[config.mk]
export PLATFORM = asap7
export DESIGN_NAME = trigger_sequencer_flat
export DESIGN_NICKNAME = d
export VERILOG_FILES = /design/src/rtl/trigger_sequencer_if.sv /design/src/rtl/trigger_sequencer.sv /design/src/flat_wrapper.sv
export SDC_FILE = /design/constraint.sdc
export NUM_CORES = 1
export LEC_CHECK = 0
export ABC_AREA = 1
export ABC_CLOCK_PERIOD_IN_PS = 1000
export CORE_UTILIZATION = 45
export CORNER = BC
export CTS_CLUSTER_SIZE = 24
export DETAILED_ROUTE_END_ITERATION = 6
export DONT_BUFFER_PORTS = 1
export PLACE_DENSITY_LB_ADDON = 0.15
export SYNTH_ARGS = -nofsm -noshare
export SYNTH_HDL_FRONTEND = slang
export SYNTH_SLANG_ARGS = --single-unit
[constraint.sdc]
# times in ps, capacitances in fF
create_clock -name clock -period 1000 [get_ports clock]
set_clock_uncertainty 15 [all_clocks]
set_input_delay 50 -clock clock [delete_from_list [all_inputs] [get_ports clock]]
set_output_delay 50 -clock clock [all_outputs]
set_load 1 [all_outputs]
[src/rtl/trigger_sequencer_if.sv]
// Configuration write channel for trigger_sequencer: valid/ready handshake
// carrying a channel index, register select and data word.
interface trigger_sequencer_if #(
  parameter int NUM_CH        = 4,
  parameter int counter_width = 32
);
  localparam int CH_W = (NUM_CH > 1) ? $clog2(NUM_CH) : 1;

  logic                     cfg_valid;
  logic                     cfg_ready;
  logic [CH_W-1:0]          cfg_ch;
  logic                     cfg_sel;
  logic [counter_width-1:0] cfg_data;

  modport master (output cfg_valid, cfg_ch, cfg_sel, cfg_data, input cfg_ready);
  modport slave  (input cfg_valid, cfg_ch, cfg_sel, cfg_data, output cfg_ready);
endinterface

[src/rtl/trigger_sequencer.sv]
// Multi-channel trigger sequencer: one accepted trigger edge launches a
// delayed pulse on every channel with a non-zero width.
//
// state   | meaning
// IDLE    | disarmed, configuration writes accepted, tmax tracked
// ARMED   | waiting for a synchronized trigger edge
// RUNNING | time counter t advancing, channel pulses generated
// HOLDOFF | post-sequence dead time, h counts 0..holdoff
module trigger_sequencer #(
  parameter int NUM_CH        = 4,
  parameter int counter_width = 32,
  parameter int SYNC_STAGES   = 2
) (
  input  logic                     clock,
  input  logic                     reset_n,
  input  logic                     trigger_in,
  input  logic                     arm,
  input  logic                     disarm,
  input  logic                     auto_rearm,
  input  logic [counter_width-1:0] holdoff,
  trigger_sequencer_if.slave       cfg,
  output logic [NUM_CH-1:0]        channel_out,
  output logic                     armed,
  output logic                     busy,
  output logic                     done,
  output logic [15:0]              missed_cnt
);
  localparam int CW1  = counter_width + 1;
  localparam int CH_W = (NUM_CH > 1) ? $clog2(NUM_CH) : 1;

  typedef enum logic [1:0] {IDLE, ARMED, RUNNING, HOLDOFF} state_t;

  state_t                   state, state_nx;
  logic [SYNC_STAGES-1:0]   sync_q;
  logic                     trig_prev;
  logic                     trig_edge;
  logic [counter_width-1:0] delay_q [NUM_CH];
  logic [counter_width-1:0] width_q [NUM_CH];
  logic [CW1-1:0]           end_t   [NUM_CH];
  logic [CW1-1:0]           t;
  logic [counter_width-1:0] h;
  logic [CW1-1:0]           tmax, tmax_nx;
  logic [NUM_CH-1:0]        ch_hit;
  logic                     t_clr, t_inc, h_clr, h_inc;

  assign trig_edge     = sync_q[SYNC_STAGES-1] & ~trig_prev;
  assign armed         = (state == ARMED);
  assign busy          = (state == RUNNING) || (state == HOLDOFF);
  assign cfg.cfg_ready = (state == IDLE);

  // Synchronize the asynchronous trigger and keep the previous level for edge detect.
  always_ff @(posedge clock or negedge reset_n) begin
    if (!reset_n) begin
      sync_q    <= '0;
      trig_prev <= 1'b0;
    end else begin
      sync_q    <= {sync_q[SYNC_STAGES-2:0], trigger_in};
      trig_prev <= sync_q[SYNC_STAGES-1];
    end
  end

  // Per-channel delay/width registers, writable only while IDLE; unknown channels are dropped.
  always_ff @(posedge clock or negedge reset_n) begin
    if (!reset_n) begin
      for (int i = 0; i < NUM_CH; i++) begin
        delay_q[i] <= '0;
        width_q[i] <= '0;
      end
    end else if (cfg.cfg_valid && cfg.cfg_ready) begin
      for (int i = 0; i < NUM_CH; i++) begin
        if (cfg.cfg_ch == CH_W'(i)) begin
          if (cfg.cfg_sel) width_q[i] <= cfg.cfg_data;
          else             delay_q[i] <= cfg.cfg_data;
        end
      end
    end
  end

  // Pulse end times, the sequence length and per-channel window compares, all one bit wider.
  always_comb begin
    tmax_nx = '0;
    ch_hit  = '0;
    for (int i = 0; i < NUM_CH; i++) begin
      end_t[i]  = {1'b0, delay_q[i]} + {1'b0, width_q[i]};
      ch_hit[i] = (t >= {1'b0, delay_q[i]}) && (t < end_t[i]);
      if ((width_q[i] != '0) && (end_t[i] > tmax_nx)) tmax_nx = end_t[i];
    end
  end

  // Sequence length is frozen outside IDLE so it cannot move under a running sequence.
  always_ff @(posedge clock or negedge reset_n) begin
    if (!reset_n)           tmax <= '0;
    else if (state == IDLE) tmax <= tmax_nx;
  end

  // State register.
  always_ff @(posedge clock or negedge reset_n) begin
    if (!reset_n) state <= IDLE;
    else          state <= state_nx;
  end

  // Next-state, counter controls and the done strobe; disarm overrides everything else.
  always_comb begin
    state_nx = state;
    done     = 1'b0;
    t_clr    = 1'b0;
    t_inc    = 1'b0;
    h_clr    = 1'b0;
    h_inc    = 1'b0;
    case (state)
      IDLE: begin
        if (arm && !disarm) state_nx = ARMED;
      end
      ARMED: begin
        if (disarm) state_nx = IDLE;
        else if (trig_edge) begin
          state_nx = RUNNING;
          t_clr    = 1'b1;
        end
      end
      RUNNING: begin
        if (disarm) state_nx = IDLE;
        else if (t == tmax) begin
          state_nx = HOLDOFF;
          done     = 1'b1;
          h_clr    = 1'b1;
        end else t_inc = 1'b1;
      end
      HOLDOFF: begin
        if (disarm) state_nx = IDLE;
        else if (h == holdoff) state_nx = auto_rearm ? ARMED : IDLE;
        else h_inc = 1'b1;
      end
      default: state_nx = IDLE;
    endcase
  end

  // Sequence time and holdoff counters.
  always_ff @(posedge clock or negedge reset_n) begin
    if (!reset_n) begin
      t <= '0;
      h <= '0;
    end else begin
      if (t_clr)      t <= '0;
      else if (t_inc) t <= t + 1'b1;
      if (h_clr)      h <= '0;
      else if (h_inc) h <= h + 1'b1;
    end
  end

  // Registered channel pulses; an abort forces them low on the following cycle.
  always_ff @(posedge clock or negedge reset_n) begin
    if (!reset_n)                           channel_out <= '0;
    else if ((state == RUNNING) && !disarm) channel_out <= ch_hit;
    else                                    channel_out <= '0;
  end

  // Count trigger edges that arrive while a sequence or its holdoff is in progress.
  always_ff @(posedge clock or negedge reset_n) begin
    if (!reset_n) missed_cnt <= '0;
    else if (trig_edge && busy && (missed_cnt != 16'hFFFF)) missed_cnt <= missed_cnt + 16'd1;
  end
endmodule
[src/flat_wrapper.sv]
// flat-port wrapper written by rule: the top's interface ports become plain ports
module trigger_sequencer_flat 
#(
  parameter int NUM_CH        = 4,
  parameter int counter_width = 32,
  parameter int SYNC_STAGES   = 2
)
  (clock, reset_n, trigger_in, arm, disarm, auto_rearm, holdoff, channel_out, armed, busy, done, missed_cnt, cfg_cfg_valid, cfg_cfg_ch, cfg_cfg_sel, cfg_cfg_data, cfg_cfg_ready);
  trigger_sequencer_if #(.NUM_CH(NUM_CH), .counter_width(counter_width)) cfg_i ();
  input  logic clock;
  input  logic reset_n;
  input  logic trigger_in;
  input  logic arm;
  input  logic disarm;
  input  logic auto_rearm;
  input  logic [counter_width-1:0] holdoff;
  output logic [NUM_CH-1:0] channel_out;
  output logic armed;
  output logic busy;
  output logic done;
  output logic [15:0] missed_cnt;
  input wire logic [$bits(cfg_i.cfg_valid)-1:0] cfg_cfg_valid;
  input wire logic [$bits(cfg_i.cfg_ch)-1:0] cfg_cfg_ch;
  input wire logic [$bits(cfg_i.cfg_sel)-1:0] cfg_cfg_sel;
  input wire logic [$bits(cfg_i.cfg_data)-1:0] cfg_cfg_data;
  output wire logic [$bits(cfg_i.cfg_ready)-1:0] cfg_cfg_ready;
  assign cfg_i.cfg_valid = cfg_cfg_valid;
  assign cfg_i.cfg_ch = cfg_cfg_ch;
  assign cfg_i.cfg_sel = cfg_cfg_sel;
  assign cfg_i.cfg_data = cfg_cfg_data;
  assign cfg_cfg_ready = cfg_i.cfg_ready;
  trigger_sequencer #(.NUM_CH(NUM_CH), .counter_width(counter_width), .SYNC_STAGES(SYNC_STAGES)) u_core (.clock(clock), .reset_n(reset_n), .trigger_in(trigger_in), .arm(arm), .disarm(disarm), .auto_rearm(auto_rearm), .holdoff(holdoff), .cfg(cfg_i), .channel_out(channel_out), .armed(armed), .busy(busy), .done(done), .missed_cnt(missed_cnt));
endmodule
==> flow_summary.rst, run 1 <==
.. list-table::
   :header-rows: 1

   * - Metric
     - Value
   * - Result of the run
     - complete, but fails checks
   * - Violated checks
     - slew limit
   * - Most frequent cell after synthesis
     - NOR2x1_ASAP7_75t_R
   * - Postcts setup bufs
     - 0
   * - Die area
     - about 1500 um2
   * - Number of buffers on the longest clock path
     - 3
   * - Placement Setup Slack
     - 74.48 ps
   * - Critical Path RT
     - 1044 ps
   * - Slew of the pin with the lowest slew margin
     - 351.6 ps
   * - Number of cell rows
     - 133
   * - RSZ-0062 raised after global routing
     - false
   * - Cell chosen for the clock root
     - BUFx8_ASAP7_75t_R
   * - Endpoint type of the worst setup path
     - register
   * - Die extent in x
     - 38.15 um
   * - Reg clk slew, reported paths
     - 17 ps
   * - Number of detailed-routing iterations run before antenna repair
     - 4
   * - Class of the tightest hold or removal check
     - primary input to async pin
   * - Via count of the first global-routing pass
     - 38.83k
   * - Final clock period utilization by the worst path
     - 96.20%
   * - Number of distinct standard cells referenced by the synthesized netlist
     - 41
   * - Total routed wirelength
     - 17370 um
   * - Setup tns final
     - 0 ps
   * - RD Place Congestion
     - 0.6488
   * - Number of buffers added on ports
     - 0
   * - Post-detailed-route count of antenna-violating nets
     - 0
   * - Chip height
     - 38.15 um
   * - Storage element area
     - 143.7 um2
   * - Most frequent cells after synthesis
     - NOR2x1_ASAP7_75t_R (815), INVx1_ASAP7_75t_R (782), NAND2x1_ASAP7_75t_R (631)
   * - Via-per-instance ratio
     - a little under 8
   * - Share of synthesized flip-flops with an asynchronous set or reset
     - 100.0%
   * - Yosys top cell by area
     - DFFASRHQNx1_ASAP7_75t_R
   * - Register bit count reported by yosys
     - 379
   * - Filler cells
     - 7322
   * - Multi-input gate area in the final layout
     - just under 400 um2
   * - Worst skew pair latency
     - ~80 ps
   * - Warning count from the yosys run
     - 1
   * - Number of violations reported at the end of detailed-routing iteration 0
     - about 1.1k
   * - CTS tree
     - built
   * - Top flip-flop cell by instance count after synthesis
     - DFFASRHQNx1_ASAP7_75t_R
   * - Area growth from synthesis to layout
     - 6.749%
   * - Core ar.
     - 1297 um2
   * - Worst path max stage delay
     - 58 ps
   * - Ratio of cells with drive above 1 in the final layout
     - 20.99%
   * - Average wire per standard cell
     - between 2 and 3 um
   * - Mapped Cells
     - 5072
   * - Pin count of the biggest net entering global routing
     - 151
   * - Startpoint kind of the worst setup timing path
     - register
   * - Relative slew slack
     - -9.861%
   * - Cell with the most instances on the worst path
     - NAND2x1_ASAP7_75t_R
   * - GRT Util Overall
     - 13.99%
   * - Starting utilization of the core area
     - 45.34%
   * - Synthesized area divided by synthesized cell count
     - 0.1160 um2
   * - Portion of synthesized cell area occupied by the leading cell type
     - 24.42%
   * - Shortest period the worst path allows
     - 962.0 ps
   * - Post-detail-place hpwl
     - 14010 um
   * - Max Clk Rate
     - 1.040 GHz
   * - Final Max Tran Viols
     - 29
   * - Arrival time of data at the critical path endpoint
     - 1006 ps
   * - Number of failing setup endpoints in the final timing report
     - 0
   * - Slowest-stage cell, CP
     - DFFASRHQNx1_ASAP7_75t_R
   * - Critical path type
     - register to register
   * - # clock sinks
     - 379
   * - Total I/O pin count
     - 98
   * - Post-route DRC violation count
     - 0
   * - Antenna Diode Count
     - 0
   * - Setup WS post-layout
     - 38.01 ps
   * - CTS Buf Count
     - 23
   * - Overflow left after global routing
     - 0
   * - Top cells by area, synth
     - DFFASRHQNx1_ASAP7_75t_R (24%), NOR2x1_ASAP7_75t_R (12%), NAND2x1_ASAP7_75t_R (9.4%)
   * - Share of synthesized area occupied by flip-flops and latches
     - 24.42%
   * - H-tree level count
     - 1
   * - Via Count
     - between 40k and 50k
   * - Hold Vio Cnt, Final
     - 0
   * - Maximum fanout along the worst path
     - 60
   * - Final net count
     - around 5.6k
   * - Synth Cell Area
     - 588.2 um2
   * - Max-cap check violation count
     - 0
   * - First-pass GRT wire length
     - 24530 um
-- cell usage in the layout, fill, tap and decap left out, types with 13 or more instances in the layout --
cell,count
AO22x1_ASAP7_75t_R,36
OA21x2_ASAP7_75t_R,220
TIEHIx1_ASAP7_75t_R,379
OA211x2_ASAP7_75t_R,49
AND4x1_ASAP7_75t_R,43
OR4x1_ASAP7_75t_R,18
AOI22x1_ASAP7_75t_R,37
DFFASRHQNx1_ASAP7_75t_R,379
AO21x1_ASAP7_75t_R,303
NAND2x2_ASAP7_75t_R,17
XNOR2x2_ASAP7_75t_R,93
AO221x1_ASAP7_75t_R,26
INVx1_ASAP7_75t_R,782
BUFx16f_ASAP7_75t_R,21
OAI21x1_ASAP7_75t_R,375
BUFx3_ASAP7_75t_R,19
MAJx2_ASAP7_75t_R,54
BUFx2_ASAP7_75t_R,193
AOI21x1_ASAP7_75t_R,296
NOR2x1_ASAP7_75t_R,815
NAND3x1_ASAP7_75t_R,42
AND5x1_ASAP7_75t_R,30
NOR3x1_ASAP7_75t_R,13
XOR2x2_ASAP7_75t_R,269
AOI211x1_ASAP7_75t_R,13
NAND2x1_ASAP7_75t_R,623
AND3x1_ASAP7_75t_R,106
AND2x2_ASAP7_75t_R,170
-- sequential cells by signal, summed over array words and instances, names as in the netlist, 2 cells and up --
register            count
u_core.state            2
u_core.channel_out      4
u_core.sync_q           2
u_core.missed_cnt      16
u_core.h               32
u_core.width_q        128
u_core.delay_q        128
u_core.t               33
u_core.tmax            33
-- worst max-delay path, delay by kind of cell, from the launching register on --
family | cells | cell delay [ps]
AOI/OAI and AO/OA | 12 | 185
and+or+nand+nor | 23 | 388
buffers and inverters | 8 | 192
DFF | 1 | 58
adders and majority gates | 1 | 35
-- final cells by class --
class	count	area share, %
Inverter	784	5.466
Timing Repair Buffer	220	2.870
Clock inverter	14	0.2972
Tie cell	379	2.640
Multi-Input combinational cell	3723	63.04
Sequential cell	379	22.88
Tap cell	333	1.546
Clock buffer	28	1.265
-- metal layers --
metal | wire (um) | share of wire, % | vias to the layer above | global-route usage (%)
M1 | - | - | 16840 | -
M2 | 6988 | 40 | 25950 | 35.58
M3 | 8211 | 47 | 2773 | 27.57
M4 | 1837 | 11 | 179 | 3.404
M5 | 306 | 1.8 | 8 | 1.638
M6 | 3 | 0.017 | 4 | 0
M7 | 19 | 0.11 | - | 0.1148
-- timing repair --
item                                   in CTS  in global routing
endpoints found under the hold margin     488                  0
hold buffers                              192                  0
resized for setup                           0                  0
-- path summary, 6_finish.rpt --
path | end | from | cells past startpoint | slack [ps]
worst max register to register | u_core.tmax[5] | u_core.width_q[97] | 44 | 38
min in group clock | u_core.width_q[46] | cfg_cfg_data[14] | 4 | 6
worst min register to register | u_core.trig_prev | u_core.sync_q[1] | 1 | 15
worst min-delay path | u_core.width_q[55] | reset_n | 1 | 4
worst max-delay path | u_core.tmax[5] | u_core.width_q[97] | 44 | 38
max in group asynchronous | u_core.delay_q[35] | reset_n | 3 | 702
-- cell families after synthesis --
| kind of cell | synth area share [%] |
|---|---|
| simple gates | 29.49 |
| flops | 24.42 |
| fa+ha+maj | 1.378 |
| xor+xnor | 9.870 |
| other cells | 0.007436 |
| compound gates | 26.47 |
| buf+inv | 8.358 |
-- per-stage QoR --
step                      area (um2)  util, %  hold slack, ps  cells
after floorplan                604.8        -           15.83   5450
after global placement         603.7    46.53           16.82   5625
after detailed placement       603.7    46.53           16.78   5625
after CTS                      627.5    48.37          0.2945   5859
after global routing           627.9    48.40           3.089   5860
final                          627.9    48.40           3.788   5860
Power of run 1 is left out: the tool's default activity adds up to more than one toggle a clock period on the data nets, which glitch-free logic cannot reach.
==> run 2: changes to the inputs <==
- PLACE_DENSITY: unset -> 0.69
- PLACE_DENSITY_LB_ADDON: 0.15 -> unset
==> run 2 against run 1 <==
The run now ends clean. Design area decreased by 0.30%. Utilization decreased by 0.15 points. First-iteration DRC count decreased by 0.57%. Critical path depth unchanged. Hold slack improved by 2.0 ps. Clock-buffer cell count increased by 1. Die area unchanged. Critical endpoint is now u_core.tmax[26]. Largest cell class unchanged.
==> flow_summary.rst, run 2 (synthesis results as in run 1) <==
.. list-table::
   :header-rows: 1

   * - Metric
     - Value
   * - Result of the run
     - completed
   * - Relative slew slack
     - 1.085% (+11 points)
   * - Starting utilization of the core area
     - 45.34% (unchanged)
   * - Registers with the most flip-flops
     - u_core.delay_q: 128 flops, u_core.width_q: 128 flops
   * - Overflow left after global routing
     - 0 (unchanged)
   * - Chip height
     - 38.15 um (unchanged)
   * - # clock sinks
     - 379 (unchanged)
   * - Ratio of cells with drive above 1 in the final layout
     - 20.51% (-0.47 points)
   * - CTS Buf Count
     - 23 (unchanged)
   * - Core ar.
     - 1297 um2 (unchanged)
   * - Maximum fanout along the worst path
     - 60 (unchanged)
   * - H-tree level count
     - 1 (unchanged)
   * - Pin count of the biggest net entering global routing
     - 188 (+25%)
   * - Worst-case hold path end point
     - u_core.state[1]
   * - Critical Path RT
     - 1042 ps (-2 ps)
   * - Post-detail-place hpwl
     - 12910 um (-7.9%)
   * - Average wire per standard cell
     - 2.792 um (-5.8%)
   * - Number of violations reported at the end of detailed-routing iteration 0
     - 1055 (-0.57%)
   * - Reg clk slew, reported paths
     - 15 ps (-2 ps)
   * - M2 Wirelength
     - 6008 um (-14%)
   * - Total routed wirelength
     - 16270 um (-6.3%)
   * - M4 wire length
     - 1966 um (+7.0%)
   * - Shortest period the worst path allows
     - 979.5 ps (+17.54 ps)
   * - Die area
     - 1456 um2 (unchanged)
   * - Startpoint kind of the worst setup timing path
     - register
   * - Hold Crit Depth
     - 6
   * - Resized Gates After CTS
     - 0 (unchanged)
   * - First-pass GRT wire length
     - 23400 um (-4.6%)
   * - Setup tns final
     - 0 ps (unchanged)
   * - M3 wirelength from detailed routing
     - 7898 um (-3.8%)
   * - Buf+Inv Stages, Crit Path
     - 8 (unchanged)
   * - Worst path max stage delay
     - 58 ps (about the same)
   * - RSZ-0062 raised after global routing
     - false
   * - Utilization after layout
     - 48.26% (-0.15 points)
   * - Number of cell rows
     - 133 (unchanged)
   * - Area growth from synthesis to layout
     - 6.430%
   * - Slew of the pin with the lowest slew margin
     - 316.5 ps (-35.03 ps)
   * - GRT Util Overall
     - 13.14% (-0.85 points)
   * - Class of the tightest hold or removal check
     - primary input to register
   * - Highest-count cells in the layout ignoring fill and taps
     - NOR2x1_ASAP7_75t_R (815), INVx1_ASAP7_75t_R (782), NAND2x1_ASAP7_75t_R (623)
   * - Final Max Tran Viols
     - 0 (-100%)
   * - Post-detailed-route count of antenna-violating nets
     - 0 (unchanged)
   * - Total I/O pin count
     - 98 (unchanged)
   * - Number of failing setup endpoints in the final timing report
     - 0 (unchanged)
   * - Max Clk Rate
     - 1.021 GHz (-1.8%)
   * - Cell family with most CP delay
     - simple AND/OR/NAND/NOR gates
   * - Final design instance area without fill
     - 626.1 um2 (-0.30%)
   * - Via Count
     - 45.66k (-0.23%)
   * - Slowest-stage cell, CP
     - DFFASRHQNx1_ASAP7_75t_R
   * - RD Place Congestion
     - 0.6538 (+0.77%)
   * - Placed cell area
     - 603.4 um2 (about the same)
   * - Endpoint type of the worst setup path
     - register
   * - Arrival time of data at the critical path endpoint
     - 1021 ps (+16 ps)
   * - Number of buffers added on ports
     - 0 (unchanged)
   * - Postcts setup bufs
     - 0 (unchanged)
   * - Worst flop-to-flop path endpoint
     - u_core.tmax[26]
   * - CTS tree
     - built
   * - Hold Vio Cnt, Final
     - 0 (unchanged)
   * - Startpoint of the worst register-to-register path
     - u_core.delay_q[97]
   * - Max-cap check violation count
     - 0 (unchanged)
   * - Via count of the first global-routing pass
     - 39.09k (+0.69%)
   * - Antenna Diode Count
     - 0 (unchanged)
   * - Cell with the most instances on the worst path
     - NAND2x1_ASAP7_75t_R
   * - Post-route DRC violation count
     - 0 (unchanged)
   * - Critical path type
     - register to register
   * - Worst skew pair latency
     - 79 ps (-3 ps)
   * - Final net count
     - 5557 (-0.57%)
   * - Via-per-instance ratio
     - 7.835 (+0.34%)
   * - Cell chosen for the clock root
     - BUFx8_ASAP7_75t_R
   * - Cells on worst reg2reg path
     - 44 (unchanged)
   * - Hold slack
     - 5.753 ps (+1.965 ps)
   * - Most common library cell in the layout ignoring fill and taps
     - NOR2x1_ASAP7_75t_R
   * - Die extent in x
     - 38.15 um (unchanged)
   * - Number of buffers on the longest clock path
     - 3 (unchanged)
   * - Count of hold-fix buffers inserted at cts
     - 157 (-18%)
   * - Setup slack, reg-to-reg
     - 20 ps (-18 ps)
   * - Startpoint of the lowest-slack hold path
     - arm
   * - Final clock period utilization by the worst path
     - 97.95% (+1.8 points)
   * - Number of detailed-routing iterations run before antenna repair
     - 4 (unchanged)
   * - Logic depth of the worst path, buffers included
     - 44 (unchanged)
-- run 2: changes by cell type in the layout (fill, tap and decap cells not counted) --
| cell | delta |
|---|---|
| BUFx2_ASAP7_75t_R | -35 |
| BUFx3_ASAP7_75t_R | +5 |
| BUFx8_ASAP7_75t_R | +4 |
| BUFx12_ASAP7_75t_R | -3 |
| BUFx6f_ASAP7_75t_R | -3 |
| INVx4_ASAP7_75t_R | -3 |
| CKINVDCx6p67_ASAP7_75t_R | +2 |
| INVx3_ASAP7_75t_R | +2 |
| INVx5_ASAP7_75t_R | -2 |
| BUFx24_ASAP7_75t_R | +1 |
| INVx8_ASAP7_75t_R | -1 |
-- run 2: layout make-up --
cell class / count / area, um2
fillers: 6848 / 671.2
multi-input cells: 3723 / 395.8
flip-flops and latches: 379 / 143.7
inverters: 784 / 34.32
tie cells: 379 / 16.58
repair buffers: 188 / 15.91
well taps: 333 / 9.710
clock buffers: 29 / 7.946
clock inverters: 12 / 2.100
-- run 2: through the flow --
step	setup WS (ps)	std cells
floorplan	212.7	5450
global placement	77.10	5626
detailed placement	64.04	5626
CTS	60.15	5824
global route	0.3665	5827
finish	20.47	5827
-- run 2: how the worst max path moves through the flow --
stage	slack, ps	endpoint	startpoint
floorplan	213	u_core.tmax[20]	u_core.delay_q[97]
global placement	77	u_core.tmax[1]	u_core.delay_q[97]
detailed placement	64	u_core.tmax[5]	u_core.delay_q[97]
CTS	60	u_core.tmax[11]	u_core.delay_q[97]
global route	0.4	u_core.tmax[5]	u_core.delay_q[97]
finish	20	u_core.tmax[26]	u_core.delay_q[97]
-- run 2: metal layers --
layer  vias to the layer above  part of all wire [%]  track usage [%]
M1                       16780                     -                -
M2                       25610                    37            32.27
M3                        3035                    49            26.88
M4                         220                    12            2.627
M5                           6                   2.4            2.117
M6                           2                 0.043                0
M7                           -                 0.031          0.04210
-- run 2: worst min-delay path: stages --
cell,delay (ps)
BUFx2_ASAP7_75t_R,11
AO21x1_ASAP7_75t_R,13
OA21x2_ASAP7_75t_R,12
INVx1_ASAP7_75t_R,6
AOI21x1_ASAP7_75t_R,5
BUFx2_ASAP7_75t_R,12
Power of run 2 is left out for the same reason.
